`config.mk`:
```
export PLATFORM = asap7
export DESIGN_NAME = counter_run_ctrl
export DESIGN_NICKNAME = d
export VERILOG_FILES = /design/src/rtl/counter_run_ctrl_pkg.sv /design/src/rtl/count_reg_updown.sv /design/src/rtl/counter_run_ctrl.sv
export SDC_FILE = /design/constraint.sdc
export NUM_CORES = 1
export LEC_CHECK = 0
export ABC_AREA = 0
export BUFFER_PORTS_ARGS = -buffer_cell BUFx2_ASAP7_75t_R
export CORE_MARGIN = 1
export CORE_UTILIZATION = 30
export CORNER = WC
export DETAILED_ROUTE_END_ITERATION = 10
export SYNTH_ARGS = -nofsm -noshare
export SYNTH_HDL_FRONTEND = slang
export SYNTH_SLANG_ARGS = --single-unit
```
`constraint.sdc`:
```
# times in ps, capacitances in fF
create_clock -name clock -period 983 [get_ports clock]
set_input_delay 49.15 -clock clock [delete_from_list [all_inputs] [get_ports clock]]
set_output_delay 49.15 -clock clock [all_outputs]
set_load 1 [all_outputs]
```
`src/rtl/counter_run_ctrl_pkg.sv`:
```
// Shared types and constants for the counter run controller.
package counter_run_ctrl_pkg;

  typedef enum logic [1:0] {
    IDLE = 2'd0,
    LOAD = 2'd1,
    RUN  = 2'd2,
    DONE = 2'd3
  } state_t;

  localparam logic MODE_ONESHOT = 1'b0;
  localparam logic MODE_RELOAD  = 1'b1;

  localparam logic DIR_DOWN = 1'b0;
  localparam logic DIR_UP   = 1'b1;

endpackage

```
`src/rtl/count_reg_updown.sv`:
```
// WIDTH-bit up/down count register with synchronous load and enable.
// Load has priority over enable; the count wraps modulo 2**WIDTH.
module count_reg_updown
  import counter_run_ctrl_pkg::*;
#(
  parameter int WIDTH = 4
) (
  input  logic             clock,
  input  logic             reset,
  input  logic             load_i,
  input  logic             en_i,
  input  logic             dir_i,
  input  logic [WIDTH-1:0] load_val_i,
  output logic [WIDTH-1:0] count_o
);

  localparam logic [WIDTH-1:0] ONE = WIDTH'(1);

  logic [WIDTH-1:0] count_q;
  logic [WIDTH-1:0] count_d;

  // Choose the next count: load wins, otherwise step in the requested direction.
  always_comb begin
    count_d = count_q;
    if (load_i) begin
      count_d = load_val_i;
    end else if (en_i) begin
      if (dir_i == DIR_UP) begin
        count_d = count_q + ONE;
      end else begin
        count_d = count_q - ONE;
      end
    end
  end

  // Count register, cleared asynchronously.
  always_ff @(posedge clock or posedge reset) begin
    if (reset) begin
      count_q <= '0;
    end else begin
      count_q <= count_d;
    end
  end

  assign count_o = count_q;

endmodule

```
`src/rtl/counter_run_ctrl.sv`:
```
// Run sequencer for an up/down counter: captures the run settings on start,
// loads the start value, steps until the terminal value, then either finishes
// (one-shot) or reloads (auto-reload). Stop aborts and freezes the count.
// Optional feature macro: COUNTER_RUN_CTRL_PRESCALER_EN adds presc_div, which
// slows RUN stepping to one tick every presc_div+1 clocks.
module counter_run_ctrl
  import counter_run_ctrl_pkg::*;
#(
  parameter int WIDTH = 4
) (
  input  logic             clock,
  input  logic             reset,
  input  logic             start,
  input  logic             stop,
  input  logic             dir,
  input  logic             mode,
`ifdef COUNTER_RUN_CTRL_PRESCALER_EN
  input  logic [3:0]       presc_div,
`endif
  input  logic [WIDTH-1:0] load_val,
  input  logic [WIDTH-1:0] end_val,
  output logic [WIDTH-1:0] count,
  output logic             busy,
  output logic             tc,
  output logic             done
);

  state_t state_q;
  state_t state_d;

  logic             dirCap_q;
  logic             modeCap_q;
  logic [WIDTH-1:0] loadCap_q;
  logic [WIDTH-1:0] endCap_q;

  logic             tc_q;
  logic             tc_d;

  logic             capture;
  logic             cntLoad;
  logic             cntEn;
  logic             tick;
  logic [WIDTH-1:0] countVal;

`ifdef COUNTER_RUN_CTRL_PRESCALER_EN
  logic [3:0] prescDiv_q;
  logic [3:0] prescCnt_q;
  logic [3:0] prescCnt_d;

  assign tick = (prescCnt_q == prescDiv_q);

  // Prescaler advances only while running; any other state or a stop clears it,
  // so every RUN entry begins a full period.
  always_comb begin
    prescCnt_d = 4'd0;
    if (state_q == RUN && !stop) begin
      prescCnt_d = tick ? 4'd0 : prescCnt_q + 4'd1;
    end
  end

  // Prescaler divider capture and running count.
  always_ff @(posedge clock or posedge reset) begin
    if (reset) begin
      prescDiv_q <= 4'd0;
      prescCnt_q <= 4'd0;
    end else begin
      if (capture) begin
        prescDiv_q <= presc_div;
      end
      prescCnt_q <= prescCnt_d;
    end
  end
`else
  assign tick = 1'b1;
`endif

  // Next-state and counter control; stop beats both start and a terminal match.
  always_comb begin
    state_d = state_q;
    capture = 1'b0;
    cntLoad = 1'b0;
    cntEn   = 1'b0;
    tc_d    = 1'b0;
    unique case (state_q)
      IDLE: begin
        if (start && !stop) begin
          state_d = LOAD;
          capture = 1'b1;
        end
      end
      LOAD: begin
        if (stop) begin
          state_d = IDLE;
        end else begin
          cntLoad = 1'b1;
          state_d = RUN;
        end
      end
      RUN: begin
        if (stop) begin
          state_d = IDLE;
        end else if (tick) begin
          if (countVal == endCap_q) begin
            tc_d = 1'b1;
            if (modeCap_q == MODE_RELOAD) begin
              cntLoad = 1'b1;
            end else begin
              state_d = DONE;
            end
          end else begin
            cntEn = 1'b1;
          end
        end
      end
      DONE: begin
        state_d = IDLE;
      end
      default: begin
        state_d = IDLE;
      end
    endcase
  end

  // State, terminal-count pulse and run settings captured on an accepted start.
  always_ff @(posedge clock or posedge reset) begin
    if (reset) begin
      state_q   <= IDLE;
      tc_q      <= 1'b0;
      dirCap_q  <= 1'b0;
      modeCap_q <= 1'b0;
      loadCap_q <= '0;
      endCap_q  <= '0;
    end else begin
      state_q <= state_d;
      tc_q    <= tc_d;
      if (capture) begin
        dirCap_q  <= dir;
        modeCap_q <= mode;
        loadCap_q <= load_val;
        endCap_q  <= end_val;
      end
    end
  end

  count_reg_updown #(
    .WIDTH(WIDTH)
  ) u_count (
    .clock      (clock),
    .reset      (reset),
    .load_i     (cntLoad),
    .en_i       (cntEn),
    .dir_i      (dirCap_q),
    .load_val_i (loadCap_q),
    .count_o    (countVal)
  );

  assign count = countVal;
  assign busy  = (state_q == LOAD) || (state_q == RUN);
  assign tc    = tc_q;
  assign done  = (state_q == DONE);

endmodule

```
== After elaboration in Yosys (flattened, before gate mapping) ==
Cells that the tools add are included.
Word-level totals
  register bits: 17
  word-level logic and storage cells: 44
  input port bits: 14
  output and inout bits: 7
Cells by class
  muxes and demuxes: 22
  add/sub/neg operators: 2
  equal/unequal tests: 7
  reductions and logical operators: 6
Operators by type and width (count)
  1-bit two-way mux: 12
  4-bit two-way mux: 3
  2-bit two-way mux: 5
  2-bit case mux with 4 select lines: 1
  3-bit inequality test (second input constant): 2
  4-bit by 1-bit adder with 4-bit output (second input constant): 1
  2-bit == test (second input constant): 2
  4-bit == test: 1
  4-bit by 1-bit subtractor with 4-bit output (second input constant): 1
  3-bit AND reduction: 1
  2-bit by 1-bit == test with 1-bit output (second input constant): 1
  2-bit logical NOT: 1
  2-bit inequality test (second input constant): 1
  1-bit case mux with 2 select lines: 1
  2-bit nonzero test: 1
  1-bit logical AND: 1
  1-bit logical NOT: 1
  1-bit logical OR: 1

== Depth between registers and ports, before layout ==
Gate-level depths: netlist (run 1).
  word-level depth: 6
  depth in mapped cells: 6
  mapped depth without buffers: 6

== Modules after synthesis ==
Synthesis (run 1) repeated with hierarchy kept, for this count alone.
Unflattened totals
  cell total of the unflattened synthesis: 106
  area, all modules: 14.813 um^2
Modules (own cells, without submodules)
  counter_run_ctrl: times used 1, area an instance 10.585 um^2, cells each 74
  count_reg_updown: times used 1, area an instance 4.228 um^2, cells each 32

== Worst setup path after synthesis (run 1) ==
OpenSTA, ideal clock, no wires.
  path type: flip-flop to flip-flop
  from: register u_count.count_q[3] (netlist: u_count.count_o[3])
  to: register u_count.count_q[2] (netlist: u_count.count_o[2])
  stages on the path, launching flop included: 6
  period minus slack after synthesis: 375.5 ps
  data arrival time: 362.7 ps
  slack: 607.5 ps
  cell sequence: DFFASRHQNx1 XNOR2x1 AND4x2 AOI22x1 OA211x2 OR3x1
Between the ends
  word-level cells in the longest chain between the ends: 5
  elaborated cells between the ends (all ways): 9
Ends and longest elaborated chain
  from (decl): RTL line count_reg_updown.sv:19  | logic [WIDTH-1:0] count_q;
  from (signal assigned): RTL line count_reg_updown.sv:41  | count_q <= count_d;
  4-bit == test (*): RTL line counter_run_ctrl.sv:103  | if (countVal == endCap_q) begin
  1-bit two-way mux: RTL line counter_run_ctrl.sv:103
  1-bit two-way mux: RTL line counter_run_ctrl.sv:100  | if (stop) begin
  1-bit case mux with 2 select lines or 1-bit two-way mux (tied branches): RTL line counter_run_ctrl.sv:84  | unique case (state_q)
  4-bit two-way mux or 2-bit nonzero test (tied branches)
Every way passes the cells marked *; elsewhere a longest branch is shown, timed or not.
A chain may end at the register's enable or synchronous reset.

== Final worst setup path (run 1) ==
  from: register state_q[1]
  to: register endCap_q[2]
Between the ends
  word-level cells in the longest chain between the ends: 2
Ends and longest elaborated chain
  from (decl): RTL line counter_run_ctrl.sv:28  | state_t state_q;
  from (signal assigned): RTL line counter_run_ctrl.sv:134  | state_q <= state_d;
  2-bit logical NOT: RTL line counter_run_ctrl.sv:84
  1-bit two-way mux: RTL line counter_run_ctrl.sv:84
  to (signal assigned): RTL line counter_run_ctrl.sv:140  | endCap_q <= end_val;
  to (decl): RTL line counter_run_ctrl.sv:34  | logic [WIDTH-1:0] endCap_q;
No other way between the ends.

==> results of run 1 <==
-- registers in the layout, summed over array words and instances, names as in the netlist --
name and count:
dirCap_q 1, state_q 2, tc 1, u_count.count_o 4
loadCap_q 4, endCap_q 4, modeCap_q 1
-- metal layers --
layer	wire, µm	track usage [%]	vias up	part of all wire, %
M1	-	-	363	-
M2	90	7.76	526	38
M3	118	8.45	43	49
M4	12	0.958	17	5.0
M5	17	2.51	0	7.1
M6	0	0	0	0
M7	0	0	-	0
-- through the flow --
step / setup WS [ps] / util, %
2_1_floorplan: 607 / -
3_3_place_gp: 564 / 37.8
3_5_place_dp: 552 / 37.8
4_1_cts: 545 / 38.5
5_1_grt: 532 / 38.5
6_report: 544 / 38.5
-- cells in the mapped netlist --
| cell type | n |
|---|---|
| FAx1 | 1 |
| AO21x1 | 1 |
| OR2x2 | 1 |
| XNOR2x2 | 3 |
| TIEHIx1 | 1 |
| OAI21x1 | 5 |
| NAND2x1 | 11 |
| INVx1 | 11 |
| XOR2x2 | 1 |
| OA21x2 | 12 |
| BUFx2 | 4 |
| AND4x2 | 1 |
| OA211x2 | 2 |
| OR5x1 | 1 |
| NOR2x1 | 4 |
| DFFASRHQNx1 | 17 |
| AND3x1 | 1 |
| OR3x1 | 6 |
| NOR3x1 | 2 |
| AND2x2 | 2 |
| AOI22x1 | 1 |
| AND4x1 | 4 |
| XNOR2x1 | 3 |
-- worst register-to-register path, stage delays in order (launching register included) --
cell and delay [ps]:
DFFASRHQNx1 142, NAND2x1 52, OR3x1 140, OA21x2 79
-- report_power, final --
part	switching [W]	leakage (nW)	internal, W
registers	0.00000610	42.5	0.0000215
logic	0.0000126	102	0.0000173
clock network	0.00000486	3.77	0.00000322
-- final cells by class --
type                    count  area [µm²]
well taps                  50        1.46
repair buffers             20        1.46
tie cells                  17       0.744
inverters                  11       0.481
flip-flops and latches     17        6.44
multi-input cells          62        6.79
fillers                   239        28.3
clock buffers               4       0.292
-- worst paths after layout --
| kind | startpoint | endpoint | slack [ps] | depth (start not counted) |
|---|---|---|---|---|
| setup / recovery | state_q[1] | endCap_q[2] | 544 | 3 |
| hold / removal | load_val[3] | loadCap_q[3] | 9 | 2 |
| setup reg to reg | state_q[1] | endCap_q[2] | 544 | 3 |
| hold reg to reg | loadCap_q[1] | u_count.count_o[1] | 98 | 2 |
| max in group asynchronous | reset | dirCap_q | 906 | 2 |
| min in group asynchronous | reset | state_q[1] | 29 | 2 |
-- cell families (layout without fill, tap and decap cells) --
group                    Yosys count  in the layout  synth area share [%]
AND/OR/NAND/NOR                   33             33                  22.4
other                              1             17                 0.311
adder cells (fa/ha/maj)            1              1                  1.45
buffers and inverters             15             35                  5.50
XOR/XNOR                           7              7                  8.30
flip-flops                        17             17                  45.9
AO/OA/AOI/OAI                     21             21                  16.2
==> summary.txt, run 1 <==
Status
  • Status: finished clean

Synthesis
  • Syn Std Cell Area: 14.1 µm²
  • Area share of the largest cell type after synthesis: between 40% and 50%
  • Top post-synthesis cells by area: DFFASRHQNx1, OA21x2, NAND2x1
  • Warnings from Yosys: 1
  • Mapped Cells: 95
  • Register bit total from synthesis: 17
  • Synth cell types: 23
  • Sequential-to-total area share from yosys stat: a little under half
  • Mapped Avg Cell Area: ~0.15 µm²
  • Largest area contributor in the netlist: DFFASRHQNx1

Clocking
  • CTS Buffer Depth: 2
  • CTS tree: done
  • CTS hold repair buffers: 0
  • CTS resizes: 0
  • CTS buffer count: 3
  • Clk sink count: 17
  • CTS H-Tree Depth: 1
  • Worst skew pair latency: roughly 66 ps
  • Clk root buf: BUFx2
  • Number of post-CTS setup repair buffers: 0
  • Worst-path clk slew: 46 ps

STA
  • Max-slew violations: 0
  • Unrepaired setup endpoints after global routing: no
  • Setup-failing EPs final: 0
  • Max Clock Freq: 2.28 GHz
  • TNS Setup: 0 ps
  • Final Hold Fails: 0
  • Clock Skews: 6.07 ps
  • Max-slew headroom: about 17%
  • Min Tclk post-route: 439 ps
  • Final clock period utilization by the worst path: approximately 45%
  • Worst Tran Pin Value: ~260 ps
  • Hold slack: 9.48 ps

Critical path
  • Top Family by Delay on Critical Path: simple AND/OR/NAND/NOR gates
  • Max incr delay on CP: approximately 140 ps
  • Worst path slowest cell: DFFASRHQNx1
  • Critical path capture point type: register
  • Critical path arrival: 477 ps
  • CP Buf/Inv Count: 0
  • Worst setup SP type: register
  • Cell chain of the critical path: NAND2x1 > OR3x1 > OA21x2
  • Worst-path fanout max: 20
  • Crit Path Class: reg2reg
  • CP Data Required Time: 1021 ps

Place
  • Detailed placer's ending HPWL: 191 µm
  • Post-DP Area: 17.4 µm²
  • Placer Congestion: 0.480
  • PortBufs: 20
  • Placed instance count: ~180

Floorplan
  • Core ar.: 45.9 µm²
  • Die span in x: 8.84 µm
  • Top Ports: 21
  • Starting density of the core: 30.6%
  • Die footprint: roughly 78 µm²
  • Num rows: 25
  • Die extent in y: approximately 8.8 µm

Detailed routing
  • Pre-antenna DRT Iters: 2
  • Final wirelength: between 200 and 250 µm
  • Routed vias/inst: 5.24
  • WL per Instance: 1.32 µm
  • Via Count: 949
  • Final ANT Viol Nets: 0
  • Initial drt markers: 8
  • Residual DRC: 0

Layout
  • Nets@finish: 147
  • Most common cell after layout, fill and taps aside: BUFx2
  • Final instance area: 17.7 µm²
  • Non-filler cells, final: roughly 180
  • Share of layout cells above drive strength 1: 35.1%
  • Antenna cell count: 0
  • Area growth, synth to finish: 25.7%
  • Most frequent cells in the layout: BUFx2, DFFASRHQNx1, TIEHIx1

Job
  • Max cap viols: 0

GRT
  • First-pass GRT wire length: 402 µm
  • Largest net degree at the start of global routing: 21
  • Vias in the first global route: 961
  • Remaining global-route overflow: 0
  • Total track usage: slightly above 4%

Power
  • Power per cell area: 3720 nW/µm²
  • Design Power: 0.0000657 W
  • Lkg Pwr: 148 nW
  • Maximum vdd drop: 0.000594 V

Min path
  • Worst hold-check path type: in2reg
(Power assumes the default switching activity.)
==> inputs of run 2 (changes only) <==
--- a/config.mk
+++ b/config.mk
@@ -5,7 +5,7 @@
 export SDC_FILE = /design/constraint.sdc
 export NUM_CORES = 1
 export LEC_CHECK = 0
-export ABC_AREA = 0
+export ABC_AREA = 1
 export BUFFER_PORTS_ARGS = -buffer_cell BUFx2_ASAP7_75t_R
 export CORE_MARGIN = 1
 export CORE_UTILIZATION = 30
==> constraint.sdc (replaced) <==
# times in ps, capacitances in fF
create_clock -name clock -period 430 [get_ports clock]
set_input_delay 21.5 -clock clock [delete_from_list [all_inputs] [get_ports clock]]
set_output_delay 21.5 -clock clock [all_outputs]
set_load 1 [all_outputs]
==> summary.txt, run 2 <==
Clocking
  • CTS H-Tree Depth: 1 (unchanged)
  • CTS tree: done
  • CTS buffer count: 3 (unchanged)
  • Worst-path clk slew: 44 ps (-2 ps)
  • CTS Buffer Depth: 2 (unchanged)
  • CTS resizes: 0 (unchanged)
  • Clk sink count: 17 (unchanged)
  • Worst skew pair latency: 64 ps (about the same)
  • Clk root buf: BUFx2

Power
  • P_int: 0.000138 W (+230%)
  • Power per cell area: 11700 nW/µm² (+210%)
  • Maximum vdd drop: 0.00201 V (+240%)
  • Switching Share: 43.2% (+7.3 points)
  • Lkg Pwr: 179 nW (+21%)
  • Clk pwr share: 7.4% (-4.9 points)
  • Psw: 0.000105 W (+350%)
  • Combinational Power Share: 58.9% (+13 points)
  • Reg power frac: 33.7% (-8.4 points)

Critical path
  • CP most frequent cell: NAND2x1
  • Worst r2r dst: u_count.count_o[1]
  • Worst setup SP type: register
  • Internal reg-to-reg setup slack: 32 ps (-512 ps)
  • R2R depth: 7 (+4)
  • Cell chain of the critical path: INVx1 > FAx1 > INVx1 > NAND2x1 > OAI21x1 > NAND2x1 > NAND2x1
  • Worst r2r src: u_count.count_o[0]
  • Max incr delay on CP: 127 ps (-15 ps)
  • Critical path capture point type: register
  • Worst path slowest cell: DFFASRHQNx1
  • Worst-path fanout max: 5 (-75%)
  • Critical path arrival: 435 ps (-42 ps)
  • Crit Path Class: reg2reg
  • CP Data Required Time: 467 ps (-553 ps)

Synthesis
  • Register bit total from synthesis: 17 (unchanged)
  • Fraction of registers with async set/reset: 100% (unchanged)
  • Largest area contributor in the netlist: DFFASRHQNx1
  • Syn Std Cell Area: 16.0 µm² (+14%)
  • Mapped Avg Cell Area: 0.136 µm² (-8.2%)
  • Commonest cells post-synth: NOR2x1, DFFASRHQNx1, INVx1, NAND2x1, AO21x1
  • Sequential-to-total area share from yosys stat: 40.2% (-5.6 points)
  • Mapped Cells: 118 (+24%)
  • Area share of the largest cell type after synthesis: 40.2% (-5.6 points)
  • Top post-synthesis cells by area: DFFASRHQNx1, NOR2x1, NAND2x1
  • Warnings from Yosys: 1 (unchanged)
  • Most common cell in the netlist: NOR2x1
  • Top FF cell, synth: DFFASRHQNx1
  • Synth cell types: 22 (-4.3%)

Detailed routing
  • Final wirelength: 267 µm (+12%)
  • WL per Instance: 1.20 µm (-8.9%)
  • Initial drt markers: 22 (+14)
  • Final ANT Viol Nets: 0 (unchanged)
  • Routed vias/inst: 4.88 (-7.0%)
  • Residual DRC: 0 (unchanged)
  • Pre-antenna DRT Iters: 2 (unchanged)
  • Via Count: 1083 (+14%)

Layout
  • Non-filler cells, final: 222 (+23%)
  • Most frequent cells in the layout: BUFx2, NOR2x1, DFFASRHQNx1, TIEHIx1
  • Final instance area: 20.9 µm² (+18%)
  • Area growth, synth to finish: 30.2%
  • Fillers: 270 (+13%)
  • Most common cell after layout, fill and taps aside: BUFx2
  • Antenna cell count: 0 (unchanged)
  • Share of layout cells above drive strength 1: 31.8% (-3.3 points)
  • Nets@finish: 186 (+27%)

STA
  • Setup-failing EPs final: 0 (unchanged)
  • Clock Skews: 5.62 ps (-0.453 ps)
  • TNS Setup: 0 ps (unchanged)
  • Setup WS post-layout: 32.2 ps (-512 ps)
  • Max-slew violations: 0 (unchanged)
  • Max-slew headroom: 31.6% (+14 points)
  • Final Hold Fails: 0 (unchanged)
  • Worst Tran Pin Value: 219 ps (-46.0 ps)
  • Min Tclk post-route: 398 ps (-41.2 ps)
  • Final clock period utilization by the worst path: 92.5% (+48 points)
  • Hold slack: 3.41 ps (-6.07 ps)
  • Max Clock Freq: 2.51 GHz (+10%)
  • Unrepaired setup endpoints after global routing: no

GRT
  • Total track usage: 4.24% (+0.20 points)
  • Remaining global-route overflow: 0 (unchanged)
  • Largest net degree at the start of global routing: 21 (unchanged)
  • Vias in the first global route: 1085 (+13%)
  • First-pass GRT wire length: 466 µm (+16%)

Status
  • Status: finished clean

Place
  • PortBufs: 20 (unchanged)
  • Placer Congestion: 0.483 (+0.67%)
  • Placed instance count: 206 (+16%)
  • Post-DP Area: 19.7 µm² (+13%)
  • Pre-CTS setup slack: 36.3 ps (-516 ps)
  • Detailed placer's ending HPWL: 223 µm (+17%)

Floorplan
  • Top Ports: 21 (unchanged)
  • Num rows: 26 (+4.0%)
  • Starting density of the core: 31.5% (+0.94 points)
  • Core ar.: 50.8 µm² (+11%)
  • Die span in x: 9.31 µm (+5.2%)
  • Die footprint: 86.6 µm² (+11%)
  • Die extent in y: 9.31 µm (+5.2%)

Min path
  • Worst hold-check path type: in2async

Job
  • Max cap viols: 0 (unchanged)
## run 2: logic make-up after synthesis
kind of cell,Yosys count,synth area share [%]
simple gates,45,26.1
compound gates,24,15.3
fa+ha+maj,1,1.27
other cells,1,0.273
xor+xnor,10,10.5
buf+inv,20,6.37
flops,17,40.2
## run 2: routing by layer
metal  track usage (%)  routed length, µm  share of wire (%)
M6                   0                  0                  0
M7                   0                  0                  0
M2                9.68                110                 41
M5                2.10                 12                4.5
M4                1.17                 20                7.5
M3                7.85                124                 46
## run 2: stage by stage
stage          power (W)  utilization [%]
2_1_floorplan   0.000204                -
3_5_place_dp    0.000227             38.8
5_1_grt         0.000256             41.1
3_3_place_gp    0.000225             38.8
6_report        0.000243             41.1
4_1_cts         0.000246             41.1
## run 2: area by class of cell
cell class	instances	area, µm²	share of cell area (%)
well taps	52	1.52	7.27
multi-input cells	80	8.51	40.8
tie cells	17	0.744	3.56
inverters	18	0.860	4.12
clock buffers	4	0.292	1.40
repair buffers	34	2.49	11.9
flip-flops and latches	17	6.44	30.9
## run 2: worst max path at each step
| stage | from | to | slack [ps] | cells past startpoint |
|---|---|---|---|---|
| floorplan | u_count.count_o[1] | u_count.count_o[1] | 57 | 7 |
| global placement | u_count.count_o[1] | u_count.count_o[1] | 40 | 7 |
| detailed placement | u_count.count_o[0] | u_count.count_o[1] | 36 | 7 |
| CTS | u_count.count_o[0] | u_count.count_o[1] | 29 | 7 |
| global route | u_count.count_o[0] | u_count.count_o[1] | 12 | 7 |
| finish | u_count.count_o[0] | u_count.count_o[1] | 32 | 7 |
## run 2: timing repair
item / in CTS / in global routing
setup buffers: 0 / 0
hold buffers: 12 / 0
hold endpoints to repair: 11 / 0
## run 2: power groups by stage
| stage | Sequential (W) | Clock [W] | Combinational, W |
|---|---|---|---|
| after global routing | 0.0000839 | 0.0000198 | 0.000152 |
| after detailed placement | 0.0000835 | 0 | 0.000143 |
| after floorplan | 0.0000811 | 0 | 0.000123 |
| final | 0.0000820 | 0.0000181 | 0.000143 |
| after global placement | 0.0000832 | 0 | 0.000142 |
| after CTS | 0.0000824 | 0.0000188 | 0.000145 |
## run 2: worst max-delay path, delay by kind of cell (launching register included)
kind	cells	cell delay, ps
AOI/OAI and AO/OA	1	18
and+or+nand+nor	3	55
adders and majority gates	1	94
buffers and inverters	2	77
DFF	1	127
